==> src/rtl/rh_xfer_seq_pkg.sv <==
// Shared codes and state encoding for the RH11 DMA transfer sequencer.
// The RH_WCHK_EN macro adds the write-check compare state.
package rh_xfer_seq_pkg;

    localparam int unsigned DATA_W = 36;
    localparam int unsigned WC_W   = 16;
    localparam int unsigned BA_W   = 18;

    localparam logic [1:0] FUN_NONE  = 2'b00;
    localparam logic [1:0] FUN_WRITE = 2'b01;
    localparam logic [1:0] FUN_READ  = 2'b10;
    localparam logic [1:0] FUN_WCHK  = 2'b11;

    localparam logic [2:0] ST_IDLE  = 3'd0;
    localparam logic [2:0] ST_MRD   = 3'd1;
    localparam logic [2:0] ST_DWAIT = 3'd2;
    localparam logic [2:0] ST_MWR   = 3'd3;
    localparam logic [2:0] ST_CMP   = 3'd4;
    localparam logic [2:0] ST_DONE  = 3'd5;

    typedef enum logic [2:0] {
        S_IDLE  = ST_IDLE,
        S_MRD   = ST_MRD,
        S_DWAIT = ST_DWAIT,
        S_MWR   = ST_MWR,
`ifdef RH_WCHK_EN
        S_CMP   = ST_CMP,
`endif
        S_DONE  = ST_DONE
    } state_t;

endpackage

==> src/rtl/rh_xfer_seq_if.sv <==
// DMA port and drive data port of the RH11 transfer sequencer.
interface rh_xfer_seq_if;
    import rh_xfer_seq_pkg::*;

    logic              dmaREQ;
    logic              dmaWR;
    logic [BA_W-1:0]   dmaADDR;
    logic [DATA_W-1:0] dmaDATAO;
    logic [DATA_W-1:0] dmaDATAI;
    logic              dmaACK;
    logic              drvREQ;
    logic [DATA_W-1:0] drvDATAI;
    logic [DATA_W-1:0] drvDATAO;
    logic              drvACK;

    modport master (
        output dmaREQ, dmaWR, dmaADDR, dmaDATAO, drvDATAO, drvACK,
        input  dmaDATAI, dmaACK, drvREQ, drvDATAI
    );

    modport slave (
        input  dmaREQ, dmaWR, dmaADDR, dmaDATAO, drvDATAO, drvACK,
        output dmaDATAI, dmaACK, drvREQ, drvDATAI
    );

endinterface

==> src/rtl/rh_xfer_seq_timer.sv <==
// Non-existent-memory watchdog: counts while a DMA request is pending and
// pulses expire in the cycle the request reaches TIMEOUT cycles of age.
module rh_xfer_seq_timer #(
    parameter int unsigned TIMEOUT = 64
) (
    input  logic clk,
    input  logic rst,
    input  logic start,
    input  logic ack,
    output logic expire
);

    localparam int unsigned CNT_W = $clog2(TIMEOUT) + 1;

    logic [CNT_W-1:0] cnt;

    // expire is registered one cycle early so it lines up with request age TIMEOUT-1
    always_ff @(posedge clk) begin
        if (rst) begin
            cnt    <= '0;
            expire <= 1'b0;
        end else if (start && !ack) begin
            cnt    <= cnt + CNT_W'(1);
            expire <= (cnt == CNT_W'(TIMEOUT - 2));
        end else begin
            cnt    <= '0;
            expire <= 1'b0;
        end
    end

endmodule

==> src/rtl/rh_xfer_seq.sv <==
// RH11 Massbus<->Unibus word transfer sequencer (read, write, write-check).
// Define RH_WCHK_EN to enable the write-check compare; otherwise function 11 discards drive data.
module rh_xfer_seq
    import rh_xfer_seq_pkg::*;
#(
    parameter int unsigned NEM_TIMEOUT = 64,
    parameter int unsigned BA_INC      = 4
) (
    input  logic              clk,
    input  logic              rst,
    input  logic              devRESET,
    input  logic              rhCLR,
    input  logic              xferGO,
    input  logic [1:0]        xferFUN,
    input  logic              rhBAI,
    input  logic              wcLOAD,
    input  logic              baLOAD,
    input  logic [DATA_W-1:0] rhDATAI,
    rh_xfer_seq_if.master     xfer,
    output logic [WC_W-1:0]   rhWC,
    output logic [BA_W-1:0]   rhBA,
    output logic              bufIR,
    output logic              bufOR,
    output logic              setNEM,
    output logic              setDLT,
    output logic              setWCE,
    output logic              xferBUSY,
    output logic              xferDONE
);

`ifdef RH_WCHK_EN
    localparam bit WCHK = 1'b1;
`else
    localparam bit WCHK = 1'b0;
`endif

    state_t            state;
    logic [1:0]        fun;
    logic [DATA_W-1:0] ir_buf;
    logic [DATA_W-1:0] or_buf;
    logic              dma_req;
    logic              dma_wr;
    logic              expire;
    logic              clr;
    logic              fetch_c;
    logic              fetch_go_c;
    logic              dlt_c;
    logic              drv_take_c;
    logic              complete_c;
    logic [WC_W-1:0]   wc_inc;
    logic [BA_W-1:0]   ba_next;
    logic              unused_hi;

    assign clr        = rst | devRESET | rhCLR;
    assign unused_hi  = ^rhDATAI[DATA_W-1:BA_W];
    assign fetch_c    = (fun == FUN_WRITE) || (WCHK && (fun == FUN_WCHK));
    assign fetch_go_c = (xferFUN == FUN_WRITE) || (WCHK && (xferFUN == FUN_WCHK));
    assign wc_inc     = rhWC + WC_W'(1);
    assign ba_next    = rhBAI ? rhBA : rhBA + BA_W'(BA_INC);

    // Drive asks before its buffer is ready: nothing to give, or previous word not yet stored
    assign dlt_c      = xferBUSY && xfer.drvREQ && (fetch_c ? !bufOR : bufIR);
    // Combinational so the drive sees its ack in the same cycle as its request
    assign drv_take_c = (state == S_DWAIT) && xfer.drvREQ && !dlt_c;

    always_comb begin
        complete_c = 1'b0;
        case (state)
            S_DWAIT: complete_c = drv_take_c &&
                                  ((fun == FUN_WRITE) || (!WCHK && (fun == FUN_WCHK)));
            S_MWR:   complete_c = xfer.dmaACK;
`ifdef RH_WCHK_EN
            S_CMP:   complete_c = 1'b1;
`endif
            default: complete_c = 1'b0;
        endcase
    end

    assign xfer.dmaREQ   = dma_req;
    assign xfer.dmaWR    = dma_wr;
    assign xfer.dmaADDR  = rhBA;
    assign xfer.dmaDATAO = ir_buf;
    assign xfer.drvDATAO = or_buf;
    assign xfer.drvACK   = drv_take_c;

    rh_xfer_seq_timer #(.TIMEOUT(NEM_TIMEOUT)) u_timer (
        .clk    (clk),
        .rst    (clr),
        .start  (dma_req),
        .ack    (xfer.dmaACK),
        .expire (expire)
    );

`ifdef RH_WCHK_EN
    logic wce_q;
    assign setWCE = wce_q;
`else
    assign setWCE = 1'b0;
`endif

    always_ff @(posedge clk) begin
        if (clr) begin
            state    <= S_IDLE;
            fun      <= FUN_NONE;
            ir_buf   <= '0;
            or_buf   <= '0;
            dma_req  <= 1'b0;
            dma_wr   <= 1'b0;
            rhWC     <= '0;
            rhBA     <= '0;
            bufIR    <= 1'b0;
            bufOR    <= 1'b0;
            setNEM   <= 1'b0;
            setDLT   <= 1'b0;
            xferBUSY <= 1'b0;
            xferDONE <= 1'b0;
`ifdef RH_WCHK_EN
            wce_q    <= 1'b0;
`endif
        end else begin
            setNEM   <= 1'b0;
            setDLT   <= 1'b0;
            xferDONE <= 1'b0;
`ifdef RH_WCHK_EN
            wce_q    <= 1'b0;
`endif
            if (dlt_c) begin
                setDLT   <= 1'b1;
                dma_req  <= 1'b0;
                dma_wr   <= 1'b0;
                xferBUSY <= 1'b0;
                xferDONE <= 1'b1;
                state    <= S_DONE;
            end else if (complete_c) begin
                // Word finished: advance counters, then next word or terminate
                rhWC    <= wc_inc;
                rhBA    <= ba_next;
                dma_req <= 1'b0;
                dma_wr  <= 1'b0;
                if (state == S_MWR)   bufIR <= 1'b0;
                if (state == S_DWAIT) bufOR <= 1'b0;
`ifdef RH_WCHK_EN
                if (state == S_CMP) begin
                    if (ir_buf != or_buf) begin
                        wce_q <= 1'b1;
                    end else begin
                        bufIR <= 1'b0;
                        bufOR <= 1'b0;
                    end
                end
                if ((wc_inc == '0) || ((state == S_CMP) && (ir_buf != or_buf))) begin
`else
                if (wc_inc == '0) begin
`endif
                    xferBUSY <= 1'b0;
                    xferDONE <= 1'b1;
                    state    <= S_DONE;
                end else if (fetch_c) begin
                    dma_req <= 1'b1;
                    state   <= S_MRD;
                end else begin
                    state <= S_DWAIT;
                end
            end else begin
                case (state)
                    S_IDLE: begin
                        if (wcLOAD) rhWC <= rhDATAI[WC_W-1:0];
                        if (baLOAD) rhBA <= rhDATAI[BA_W-1:0];
                        if (xferGO && (xferFUN != FUN_NONE)) begin
                            fun      <= xferFUN;
                            xferBUSY <= 1'b1;
                            if (fetch_go_c) begin
                                dma_req <= 1'b1;
                                dma_wr  <= 1'b0;
                                state   <= S_MRD;
                            end else begin
                                state <= S_DWAIT;
                            end
                        end
                    end
                    S_MRD: begin
                        if (xfer.dmaACK) begin
                            or_buf  <= xfer.dmaDATAI;
                            bufOR   <= 1'b1;
                            dma_req <= 1'b0;
                            state   <= S_DWAIT;
                        end else if (expire) begin
                            setNEM   <= 1'b1;
                            dma_req  <= 1'b0;
                            xferBUSY <= 1'b0;
                            xferDONE <= 1'b1;
                            state    <= S_DONE;
                        end
                    end
                    S_DWAIT: begin
                        if (drv_take_c && (fun == FUN_READ)) begin
                            ir_buf  <= xfer.drvDATAI;
                            bufIR   <= 1'b1;
                            dma_req <= 1'b1;
                            dma_wr  <= 1'b1;
                            state   <= S_MWR;
                        end
`ifdef RH_WCHK_EN
                        else if (drv_take_c && (fun == FUN_WCHK)) begin
                            ir_buf <= xfer.drvDATAI;
                            bufIR  <= 1'b1;
                            state  <= S_CMP;
                        end
`endif
                    end
                    S_MWR: begin
                        if (expire) begin
                            setNEM   <= 1'b1;
                            dma_req  <= 1'b0;
                            dma_wr   <= 1'b0;
                            xferBUSY <= 1'b0;
                            xferDONE <= 1'b1;
                            state    <= S_DONE;
                        end
                    end
                    S_DONE:  state <= S_IDLE;
                    default: state <= S_IDLE;
                endcase
            end
        end
    end

endmodule

==> src/flat_wrapper.sv <==
// flat-port wrapper written by rule: the top's interface ports become plain ports
module rh_xfer_seq_flat import rh_xfer_seq_pkg::*;
#(
    parameter int unsigned NEM_TIMEOUT = 64,
    parameter int unsigned BA_INC      = 4
)
  (clk, rst, devRESET, rhCLR, xferGO, xferFUN, rhBAI, wcLOAD, baLOAD, rhDATAI, rhWC, rhBA, bufIR, bufOR, setNEM, setDLT, setWCE, xferBUSY, xferDONE, xfer_dmaREQ, xfer_dmaWR, xfer_dmaADDR, xfer_dmaDATAO, xfer_drvDATAO, xfer_drvACK, xfer_dmaDATAI, xfer_dmaACK, xfer_drvREQ, xfer_drvDATAI);
  rh_xfer_seq_if xfer_i ();
  input  logic clk;
  input  logic rst;
  input  logic devRESET;
  input  logic rhCLR;
  input  logic xferGO;
  input  logic [1:0] xferFUN;
  input  logic rhBAI;
  input  logic wcLOAD;
  input  logic baLOAD;
  input  logic [DATA_W-1:0] rhDATAI;
  output logic [WC_W-1:0] rhWC;
  output logic [BA_W-1:0] rhBA;
  output logic bufIR;
  output logic bufOR;
  output logic setNEM;
  output logic setDLT;
  output logic setWCE;
  output logic xferBUSY;
  output logic xferDONE;
  output wire logic [$bits(xfer_i.dmaREQ)-1:0] xfer_dmaREQ;
  output wire logic [$bits(xfer_i.dmaWR)-1:0] xfer_dmaWR;
  output wire logic [$bits(xfer_i.dmaADDR)-1:0] xfer_dmaADDR;
  output wire logic [$bits(xfer_i.dmaDATAO)-1:0] xfer_dmaDATAO;
  output wire logic [$bits(xfer_i.drvDATAO)-1:0] xfer_drvDATAO;
  output wire logic [$bits(xfer_i.drvACK)-1:0] xfer_drvACK;
  input wire logic [$bits(xfer_i.dmaDATAI)-1:0] xfer_dmaDATAI;
  input wire logic [$bits(xfer_i.dmaACK)-1:0] xfer_dmaACK;
  input wire logic [$bits(xfer_i.drvREQ)-1:0] xfer_drvREQ;
  input wire logic [$bits(xfer_i.drvDATAI)-1:0] xfer_drvDATAI;
  assign xfer_dmaREQ = xfer_i.dmaREQ;
  assign xfer_dmaWR = xfer_i.dmaWR;
  assign xfer_dmaADDR = xfer_i.dmaADDR;
  assign xfer_dmaDATAO = xfer_i.dmaDATAO;
  assign xfer_drvDATAO = xfer_i.drvDATAO;
  assign xfer_drvACK = xfer_i.drvACK;
  assign xfer_i.dmaDATAI = xfer_dmaDATAI;
  assign xfer_i.dmaACK = xfer_dmaACK;
  assign xfer_i.drvREQ = xfer_drvREQ;
  assign xfer_i.drvDATAI = xfer_drvDATAI;
  rh_xfer_seq #(.NEM_TIMEOUT(NEM_TIMEOUT), .BA_INC(BA_INC)) u_core (.clk(clk), .rst(rst), .devRESET(devRESET), .rhCLR(rhCLR), .xferGO(xferGO), .xferFUN(xferFUN), .rhBAI(rhBAI), .wcLOAD(wcLOAD), .baLOAD(baLOAD), .rhDATAI(rhDATAI), .xfer(xfer_i), .rhWC(rhWC), .rhBA(rhBA), .bufIR(bufIR), .bufOR(bufOR), .setNEM(setNEM), .setDLT(setDLT), .setWCE(setWCE), .xferBUSY(xferBUSY), .xferDONE(xferDONE));
endmodule
==> config.mk <==
export PLATFORM = asap7
export DESIGN_NAME = rh_xfer_seq_flat
export DESIGN_NICKNAME = d
export VERILOG_FILES = /design/src/rtl/rh_xfer_seq_pkg.sv /design/src/rtl/rh_xfer_seq_if.sv /design/src/rtl/rh_xfer_seq_timer.sv /design/src/rtl/rh_xfer_seq.sv /design/src/flat_wrapper.sv
export SDC_FILE = /design/constraint.sdc
export NUM_CORES = 1
export LEC_CHECK = 0
export BUFFER_PORTS_ARGS = -buffer_cell BUFx2_ASAP7_75t_R
export CORE_MARGIN = 1
export CORE_UTILIZATION = 35
export CORNER = TC
export CTS_CLUSTER_SIZE = 12
export DETAILED_ROUTE_END_ITERATION = 10
export PLACE_DENSITY_LB_ADDON = 0.3
export SLEW_MARGIN = 30
export SYNTH_ARGS = -nofsm -noshare
export SYNTH_HDL_FRONTEND = slang
export SYNTH_SLANG_ARGS = --single-unit
==> constraint.sdc <==
# times in ps, capacitances in fF
create_clock -name clk -period 370 [get_ports clk]
set_input_delay 37 -clock clk [delete_from_list [all_inputs] [get_ports clk]]
set_output_delay 37 -clock clk [all_outputs]
set_load 0.5 [all_outputs]
==> results of run 1 <==
[Yosys cell counts]
cell type,count
AND4x1,8
OAI21x1,18
INVx2,1
AO21x1,39
OA211x2,88
OA21x2,45
INVx1,131
AOI221x1,4
AOI211x1,4
AO22x1,1
BUFx3,6
AND3x1,26
NAND3x1,1
NAND2x1,91
AO32x1,9
OA31x2,1
AOI21x1,19
TIELOx1,1
XOR2x2,2
AND2x2,15
OR2x2,9
AO31x2,1
DFFHQNx1,127
OR5x1,12
NOR3x1,3
BUFx6f,1
OR4x1,18
OR3x1,20
NOR2x1,8
INVx3,1
BUFx2,62
AO221x1,2
[per-stage QoR]
stage,utilization,instance area [µm²],setup slack [ps],std cells,hold WS (ps)
final,0.484,128,18.1,1253,3.55
after global routing,0.484,128,4.99,1253,-0.125
after CTS,0.474,125,21.0,1215,0.0266
after detailed placement,0.422,112,21.4,1081,56.8
after global placement,0.422,112,23.7,1081,57.0
after floorplan,-,94.0,49.9,774,49.0
[final cells by class]
type	count	area, µm²
fillers	1303	136
multi-input cells	444	45.8
flip-flops and latches	127	37.0
repair buffers	396	29.6
inverters	133	5.88
clock buffers	25	5.53
well taps	120	3.50
clock inverters	7	0.642
tie cells	1	0.0437
[timing repair]
action	in CTS	in global routing
gates resized for setup	0	1
hold endpoints to repair	97	38
hold buffers	101	38
pin swaps	1	0
setup buffers	1	0
endpoints found under the setup margin	1	26
[critical path: stages, from the launching register on]
cell	delay, ps
DFFHQNx1	72
INVx2	25
AO21x1	30
AOI21x1	16
BUFx3	32
OR4x1	45
BUFx10	39
NAND2x1	24
OA211x2	30
[logic make-up (layout without fill, tap and decap cells)]
| family | count (synthesis) | count (layout) | synth area share |
|---|---|---|---|
| compound gates | 231 | 231 | 0.277 |
| simple gates | 211 | 211 | 0.207 |
| xor+xnor | 2 | 2 | 0.00341 |
| buf+inv | 202 | 561 | 0.118 |
| other cells | 1 | 1 | 0.000466 |
| flops | 127 | 127 | 0.394 |
[power by group through the flow]
stage          clock [µW]  combinational [µW]  sequential [µW]
4_1_cts               510                85.7              415
6_report              505                92.5              415
3_3_place_gp            0                66.9              428
3_5_place_dp            0                66.9              428
5_1_grt               522                97.1              414
2_1_floorplan           0                39.6              427
[routing by layer]
layer  vias up  track usage  part of all wire
M1        3315            -                 -
M2        4344        0.204              0.40
M3         534        0.153              0.45
M4         142       0.0299              0.10
M5           0       0.0303             0.050
M6           0            0                 0
M7           -            0                 0
[worst paths after layout]
kind / startpoint / endpoint / slack [ps] / cells after the start
setup / recovery: u_core.fun[0] / u_core.xfer.dmaDATAO[18] / 18 / 8
hold / removal: xfer_dmaDATAI[8] / u_core.xfer.drvDATAO[8] / 4 / 3
setup reg to reg: u_core.fun[0] / u_core.xfer.dmaDATAO[18] / 18 / 8
hold reg to reg: u_core.u_timer.cnt[6] / u_core.u_timer.expire / 54 / 1
[flip-flops by register name, summed over array words and instances (netlist names), 2 cells and up]
signal	flops
u_core.xfer.dmaDATAO	36
u_core.xfer.drvDATAO	36
u_core.rhBA	18
u_core.rhWC	16
u_core.u_timer.cnt	7
u_core.state	3
u_core.fun	2
==> metrics, run 1 <==
Seq cells post-synth=between 100 and 150; antenna viol nets, final=0; routed wl M3=approximately 1100 µm; Netlist cell types=32; Post-layout nets=between 1,000 and 1,500; Cell Int Power=slightly below 800 µW; Die W=between 15 and 20 µm; CTS tree=built; latest clock arrival within the worst-skew pair=around 84 ps; Yosys top cell area share=0.394; fin. max-slew vios=0; H-tree depth=4; Crit Path Class=reg2reg; WL final=2490 µm; die area=~340 µm²; Post-DP HPWL=1720 µm; routed length per instance=just under 2 µm; Num CTS Buffers=17; P_sw=~220 µW; number of global-route vias before repair=7,479; Peak Freq=about 2.8 GHz; # setup viols final=0; io pins=254; Tightest Hold Check Type=in2reg; Max-cap violations=0; combinational share of power=0.091; M2 wire length=about 990 µm; Total Power=around 1000 µW; starting density of the core=0.356; post-synthesis cell count=just under 800; final setup TNS=0 ps; Root Buffer=BUFx4; Critical Path AT=between 400 and 500 ps; crit share post-route=0.951; Synth area leaders=DFFHQNx1 (39%), OA211x2 (11%), NAND2x1 (8.5%); via count=8,335; most frequent cells in the layout=BUFx2 (373), INVx1 (130), DFFHQNx1 (127); dominant cell type by area after synthesis=DFFHQNx1; outcome=finished, final reports clean; final hold violation count=0; Port Buf Inserts=between 200 and 250; Core ar.=~260 µm²; Peak supply drop=3320 µV; Crit Path Max Fanout=between 70 and 80; Slew @ Worst Pin=between 150 and 200 ps; CP startpoint kind=flip-flop; M4 WL=252 µm; share of cells above drive strength 1=0.523; Seq pwr share=0.410; commonest non-fill, non-tap cell in the layout=BUFx2; Clock Skew=approximately 5.6 ps; Iteration-0 DRC Markers=between 150 and 200; Die Y=about 18 µm; first-pass GRT wire length=3760 µm; crit path time final=about 350 ps; average size of a mapped cell=0.121 µm²; Lkg Pwr=about 0.13 µW; largest net degree at the start of global routing=75; number of diodes=0; RePlAce Congestion=~0.52; Worst EP required=about 440 ps; worst rel slew slack=0.474; Setup crit end kind=flip-flop; Residual DRC=0; mapped cell area=approximately 94 µm²; DRT Pass-1 Iters=3; Seq/Total Area, Yosys=0.394; Synth Net Count=894; clk slew on worst S/H paths=about 15 ps; Sink Count=roughly 130; CTS Buffer Depth=2; Congestion Overflow GR=0; area grow syn2layout=36.2%; clock power share=0.499; Switching Share=0.221; synth warn=1; routed vias/inst=between 6 and 7; Overall Global Routing Usage=0.0846; Cell Rows=60; cell area power density=7910 nW/µm²; RSZ-0062 raised after global routing=no
Note: power is estimated with default switching activity, not from simulation.
==> run 2, diff against run 1 <==
--- a/config.mk
+++ b/config.mk
@@ -9,6 +9,7 @@
 export CORE_MARGIN = 1
 export CORE_UTILIZATION = 35
 export CORNER = TC
+export CTS_BUF_LIST = BUFx4_ASAP7_75t_R BUFx8_ASAP7_75t_R BUFx16f_ASAP7_75t_R
 export CTS_CLUSTER_SIZE = 12
 export DETAILED_ROUTE_END_ITERATION = 10
 export PLACE_DENSITY_LB_ADDON = 0.3
==> run 2 against run 1 <==
Effect of this change: clock power rose by 18%; sequential power barely moved; critical path depth rose by 1; die area did not move; global-route usage rose by 0.60 points; design area rose by 8.2%; register-to-register slack got worse by 9 ps; setup slack got worse by 9.3 ps; via count rose by 8.3%; combinational power rose by 12%; hold slack got worse by 2.2 ps.
==> metrics, run 2 (synthesized netlist as in run 1, its figures left out) <==
outcome=finished, final reports clean; number of global-route vias before repair=roughly 8,200; RSZ-0062 raised after global routing=no; FILL cells=around 1,300; Congestion Overflow GR=0; Max-cap violations=0; Crit Path Max Fanout=73; final setup TNS=0 ps; Tightest Hold Check Type=in2reg; latest clock arrival within the worst-skew pair=106 ps; number of diodes=0; crit path time final=between 300 and 400 ps; share of cells above drive strength 1=0.572; Die W=between 15 and 20 µm; Lkg Pwr=around 0.14 µW; largest net degree at the start of global routing=75; Sink Count=between 100 and 150; CTS tree=built; RePlAce Congestion=~0.52; Worst EP required=461 ps; Setup crit end kind=flip-flop; die area=about 340 µm²; cells along the critical path=INVx2 > AO21x1 > AOI21x1 > BUFx3 > OR4x1 > BUFx10 > NAND2x1 > OA211x2 > BUFx2; DRT Pass-1 Iters=3; Num CTS Buffers=17; H-tree depth=4; io pins=roughly 250; M2 wire length=approximately 1000 µm; Post-DP HPWL=approximately 1700 µm; area of the multi-input gates=around 46 µm²; total area of sequential cells=around 37 µm²; fin. max-slew vios=0; via count=9,026; Post-layout nets=between 1,000 and 1,500; area grow syn2layout=47.4%; antenna viol nets, final=0; commonest non-fill, non-tap cell in the layout=BUFx2; Slew @ Worst Pin=about 170 ps; Core ar.=roughly 260 µm²; Critical Path AT=452 ps; Clock Skew=about 6.7 ps; Peak Freq=roughly 2.8 GHz; Root Buffer=BUFx4; Crit path max-delay family=buffers and inverters; Residual DRC=0; routed length per instance=1.91 µm; Cell Rows=60; CTS Buffer Depth=2; most frequent cells in the layout=BUFx2 (493), INVx1 (130), DFFHQNx1 (125); starting density of the core=0.356; final hold violation count=0; WL final=2630 µm; Crit Path Class=reg2reg; Cell Count, Final, Fillers Out=1,379; M4 WL=around 270 µm; routed vias/inst=about 6.5; Port Buf Inserts=234; Overall Global Routing Usage=0.0906; CP startpoint kind=flip-flop; Iteration-0 DRC Markers=230; first-pass GRT wire length=between 4000 and 5000 µm; routed wl M3=1220 µm; worst rel slew slack=0.460; slowest cell on the critical path=DFFHQNx2; Worst Path Buf+Inv=4; # setup viols final=0; clk slew on worst S/H paths=around 14 ps; # placed instances=1,081; crit share post-route=0.976; Peak supply drop=4140 µV; Die Y=18.4 µm; cell area power density=8060 nW/µm²; slowest stage delay, CP=65 ps
run 2: cell types whose count changed in the layout (fill, tap and decap cells not counted), sizes merged:
cell,change
BUF,+123
INV,+3
run 2: tightest hold or removal path: cells and delay by family:
kind | cells | cell delay (ps)
and+or+nand+nor | 2 | 37
buffers and inverters | 2 | 26
AOI/OAI and AO/OA | 1 | 17
run 2: timing repair:
action	4_1_cts	5_1_grt
cloned	0	0
gates resized for setup	0	3
endpoints found under the setup margin	1	73
hold endpoints to repair	115	41
setup buffers	1	6
pin swaps	1	0
hold buffers	224	35
run 2: area by class of cell:
type	count	share of cell area
clock inverter	10	0.00590
tap	120	0.0253
tie	1	0.000316
multi-input combinational	444	0.331
sequential	127	0.268
inverter	133	0.0424
timing repair buffer	522	0.280
clock buffer	22	0.0473
run 2: power breakdown:
part	switching (µW)	internal, µW	total (µW)
logic	41.7	61.9	104
clock network	207	390	597
registers	2.85	413	416
run 2: path summary, 6_finish.rpt:
kind	from	endpoint	slack, ps	cells past startpoint
worst max-delay path	u_core.fun[0]	u_core.xfer.dmaDATAO[1]	9	9
worst min-delay path	xfer_drvREQ	u_core.bufOR	1	5
worst max register to register	u_core.fun[0]	u_core.xfer.dmaDATAO[1]	9	9
worst min register to register	u_core.u_timer.cnt[6]	u_core.u_timer.expire	53	1
run 2: metal layers:
metal | vias up | share of wire | global-route usage
M5 | 0 | 0.054 | 0.0344
M7 | - | 0 | 0
M3 | 590 | 0.46 | 0.172
M4 | 145 | 0.10 | 0.0270
M6 | 0 | 0 | 0
M1 | 3567 | - | -
M2 | 4724 | 0.38 | 0.211
run 2: stage by stage:
step                setup slack (ps)  hold slack [ps]  utilization  instance area [µm²]  power, µW
finish                          8.88             1.30        0.524                  138       1120
global route                    1.07            0.250        0.524                  138       1140
CTS                             3.65            -29.2        0.512                  135       1110
detailed placement              21.4             56.8        0.422                  112        495
global placement                23.7             57.0        0.422                  112        495
floorplan                       49.9             49.0            -                 94.0        467
==> run 3, diff against run 2 <==
--- a/config.mk
+++ b/config.mk
@@ -6,11 +6,12 @@
 export NUM_CORES = 1
 export LEC_CHECK = 0
 export BUFFER_PORTS_ARGS = -buffer_cell BUFx2_ASAP7_75t_R
+export CORE_ASPECT_RATIO = 0.75
 export CORE_MARGIN = 1
 export CORE_UTILIZATION = 35
 export CORNER = TC
 export CTS_BUF_LIST = BUFx4_ASAP7_75t_R BUFx8_ASAP7_75t_R BUFx16f_ASAP7_75t_R
-export CTS_CLUSTER_SIZE = 12
+export CTS_CLUSTER_SIZE = 14
 export DETAILED_ROUTE_END_ITERATION = 10
 export PLACE_DENSITY_LB_ADDON = 0.3
 export SLEW_MARGIN = 30
==> run 3 against run 2 <==
Effect of this change: clock skew grew 2.9 ps; critical endpoint is now u_core.xfer.dmaDATAO[35]; setup slack gained 1.8 ps; register-to-register slack gained 2 ps; cell count shrank 0.65%; largest cell class unchanged; clock power grew 6.0%; largest power group unchanged.
==> metrics, run 3 (synthesized netlist as in run 1, its figures left out) <==
outcome=finished, final reports clean; Post-CTS Setup Repair Bufs=0; Num CTS Buffers=17; Residual DRC=0; commonest non-fill, non-tap cell in the layout=BUFx2; min-delay src=wcLOAD; number of global-route vias before repair=roughly 8,300; cell area power density=roughly 8300 nW/µm²; Core ar.=approximately 260 µm²; crit share post-route=0.971; Post-DP HPWL=roughly 1800 µm; Iteration-0 DRC Markers=between 150 and 200; io pins=254; Crit Path Max Fanout=73; r2r setup slk=11 ps; worst rel slew slack=0.585; clk slew on worst S/H paths=around 14 ps; Tightest Hold Check Type=in2reg; RePlAce Congestion=~0.57; Peak supply drop=roughly 4200 µV; crit path from=u_core.state[1]; slowest cell on the critical path=DFFHQNx1; Die W=roughly 21 µm; Lkg Pwr=roughly 0.15 µW; FF-to-FF Start=u_core.state[1]; # placed instances=about 1,100; WL final=~2700 µm; final setup TNS=0 ps; latest clock arrival within the worst-skew pair=109 ps; via count=approximately 9,000; Post-layout nets=1,373; routed length per instance=1.95 µm; Root Buffer=BUFx4; starting density of the core=0.355; most frequent cells in the layout=BUFx2 (500), INVx1 (131), DFFHQNx1 (127); Die Y=between 15 and 20 µm; Setup crit end=u_core.xfer.dmaDATAO[35]; CTS tree=built; CTS Buffer Depth=2; Critical Path AT=around 450 ps; first-pass GRT wire length=between 4000 and 5000 µm; Cell Int Power=just over 900 µW; DRT Pass-1 Iters=4; fin. max-slew vios=0; M4 WL=between 300 and 400 µm; crit path time final=approximately 360 ps; area grow syn2layout=48.2%; RSZ-0062 raised after global routing=no; worst hold margin=just over 4 ps; Cell Count, Final, Fillers Out=1,370; Peak Freq=approximately 2.8 GHz; Cell Rows=52; M2 wire length=about 1100 µm; H-tree depth=4; P_sw=242 µW; Port Buf Inserts=roughly 230; cells along the critical path=OR3x1 > OR2x2 > OR4x1 > BUFx24 > NAND2x1 > OA211x2 > BUFx2; combinational share of power=0.090; share of cells above drive strength 1=0.572; Overall Global Routing Usage=0.0933; Worst EP required=~460 ps; Switching Share=0.210; Setup crit end kind=flip-flop; CP startpoint kind=flip-flop; number of diodes=0; Post-DP Area=112 µm²; Slew @ Worst Pin=between 100 and 150 ps; Seq pwr share=0.361; Congestion Overflow GR=0; routed wl M3=roughly 1100 µm; # setup viols final=0; terminus of the critical flop-to-flop path=u_core.xfer.dmaDATAO[35]; Crit Path Class=reg2reg; antenna viol nets, final=0; R2R depth=7; Max-cap violations=0; cell area after layout=139 µm²; slowest stage delay, CP=roughly 76 ps; largest net degree at the start of global routing=74; Sink Count=about 130; Clock Skew=around 9.5 ps; clock power share=0.550; final hold violation count=0; die area=roughly 340 µm²; routed vias/inst=6.56
==> run 3: cell types whose count changed in the layout (fill, tap and decap cells not counted), moves of 2 or more <==
cell and change:
BUFx2 +7, DFFHQNx2 -2, DFFHQNx1 +2, BUFx6f +2, BUFx10 -2, BUFx8 +4
INVx5 -3
==> run 3: cell type report <==
type	count	area, µm²
Fill cell	1361	125
Multi-Input combinational cell	444	45.8
Timing Repair Buffer	529	39.6
Sequential cell	127	37.0
Clock buffer	27	7.57
Inverter	133	5.86
Tap cell	104	3.03
Clock inverter	5	0.321
Tie cell	1	0.0437
==> run 3: worst min path at each step <==
stage	slack, ps	to	depth (start not counted)
5_1_grt	0.8	u_core.fun[0]	4
6_report	4	u_core.rhWC[1]	5
3_5_place_dp	56	u_core.u_timer.expire	1
3_3_place_gp	57	u_core.u_timer.expire	1
2_1_floorplan	49	u_core.rhWC[7]	2
4_1_cts	-37	u_core.rhBA[16]	3
==> run 3: power groups by stage <==
stage	clock network [µW]	logic, µW	registers (µW)
global route	656	108	415
global placement	0	67.8	428
floorplan	0	39.6	427
CTS	640	95.0	416
finish	633	103	416
detailed placement	0	68.0	428
==> run 3: critical path: cells and delay by family (launching register included) <==
kind | cells | cell delay [ps]
AO/OA/AOI/OAI | 1 | 30
flip-flops | 1 | 76
AND/OR/NAND/NOR | 4 | 151
buffers and inverters | 2 | 54
==> run 3: routing by layer <==
layer  vias up  GRT usage  part of all wire
M7           -          0                 0
M6           0          0                 0
M5           0     0.0384             0.052
M4         158     0.0364              0.12
M3         638      0.161              0.43
M2        4611      0.225              0.40
M1        3581          -                 -
==> run 3: what timing repair did <==
action                                  in CTS  in global routing
gates resized for setup                      0                  0
endpoints found under the setup margin       0                  0
hold endpoints to repair                   120                 46
hold buffers                               223                 43
==> run 3: metrics by stage <==
step,total power [µW],utilization,worst slack (ps)
final,1150,0.526,10.7
after global routing,1180,0.526,2.82
after CTS,1150,0.514,20.8
after detailed placement,496,0.423,43.9
after global placement,496,0.423,44.9
after floorplan,467,-,49.9
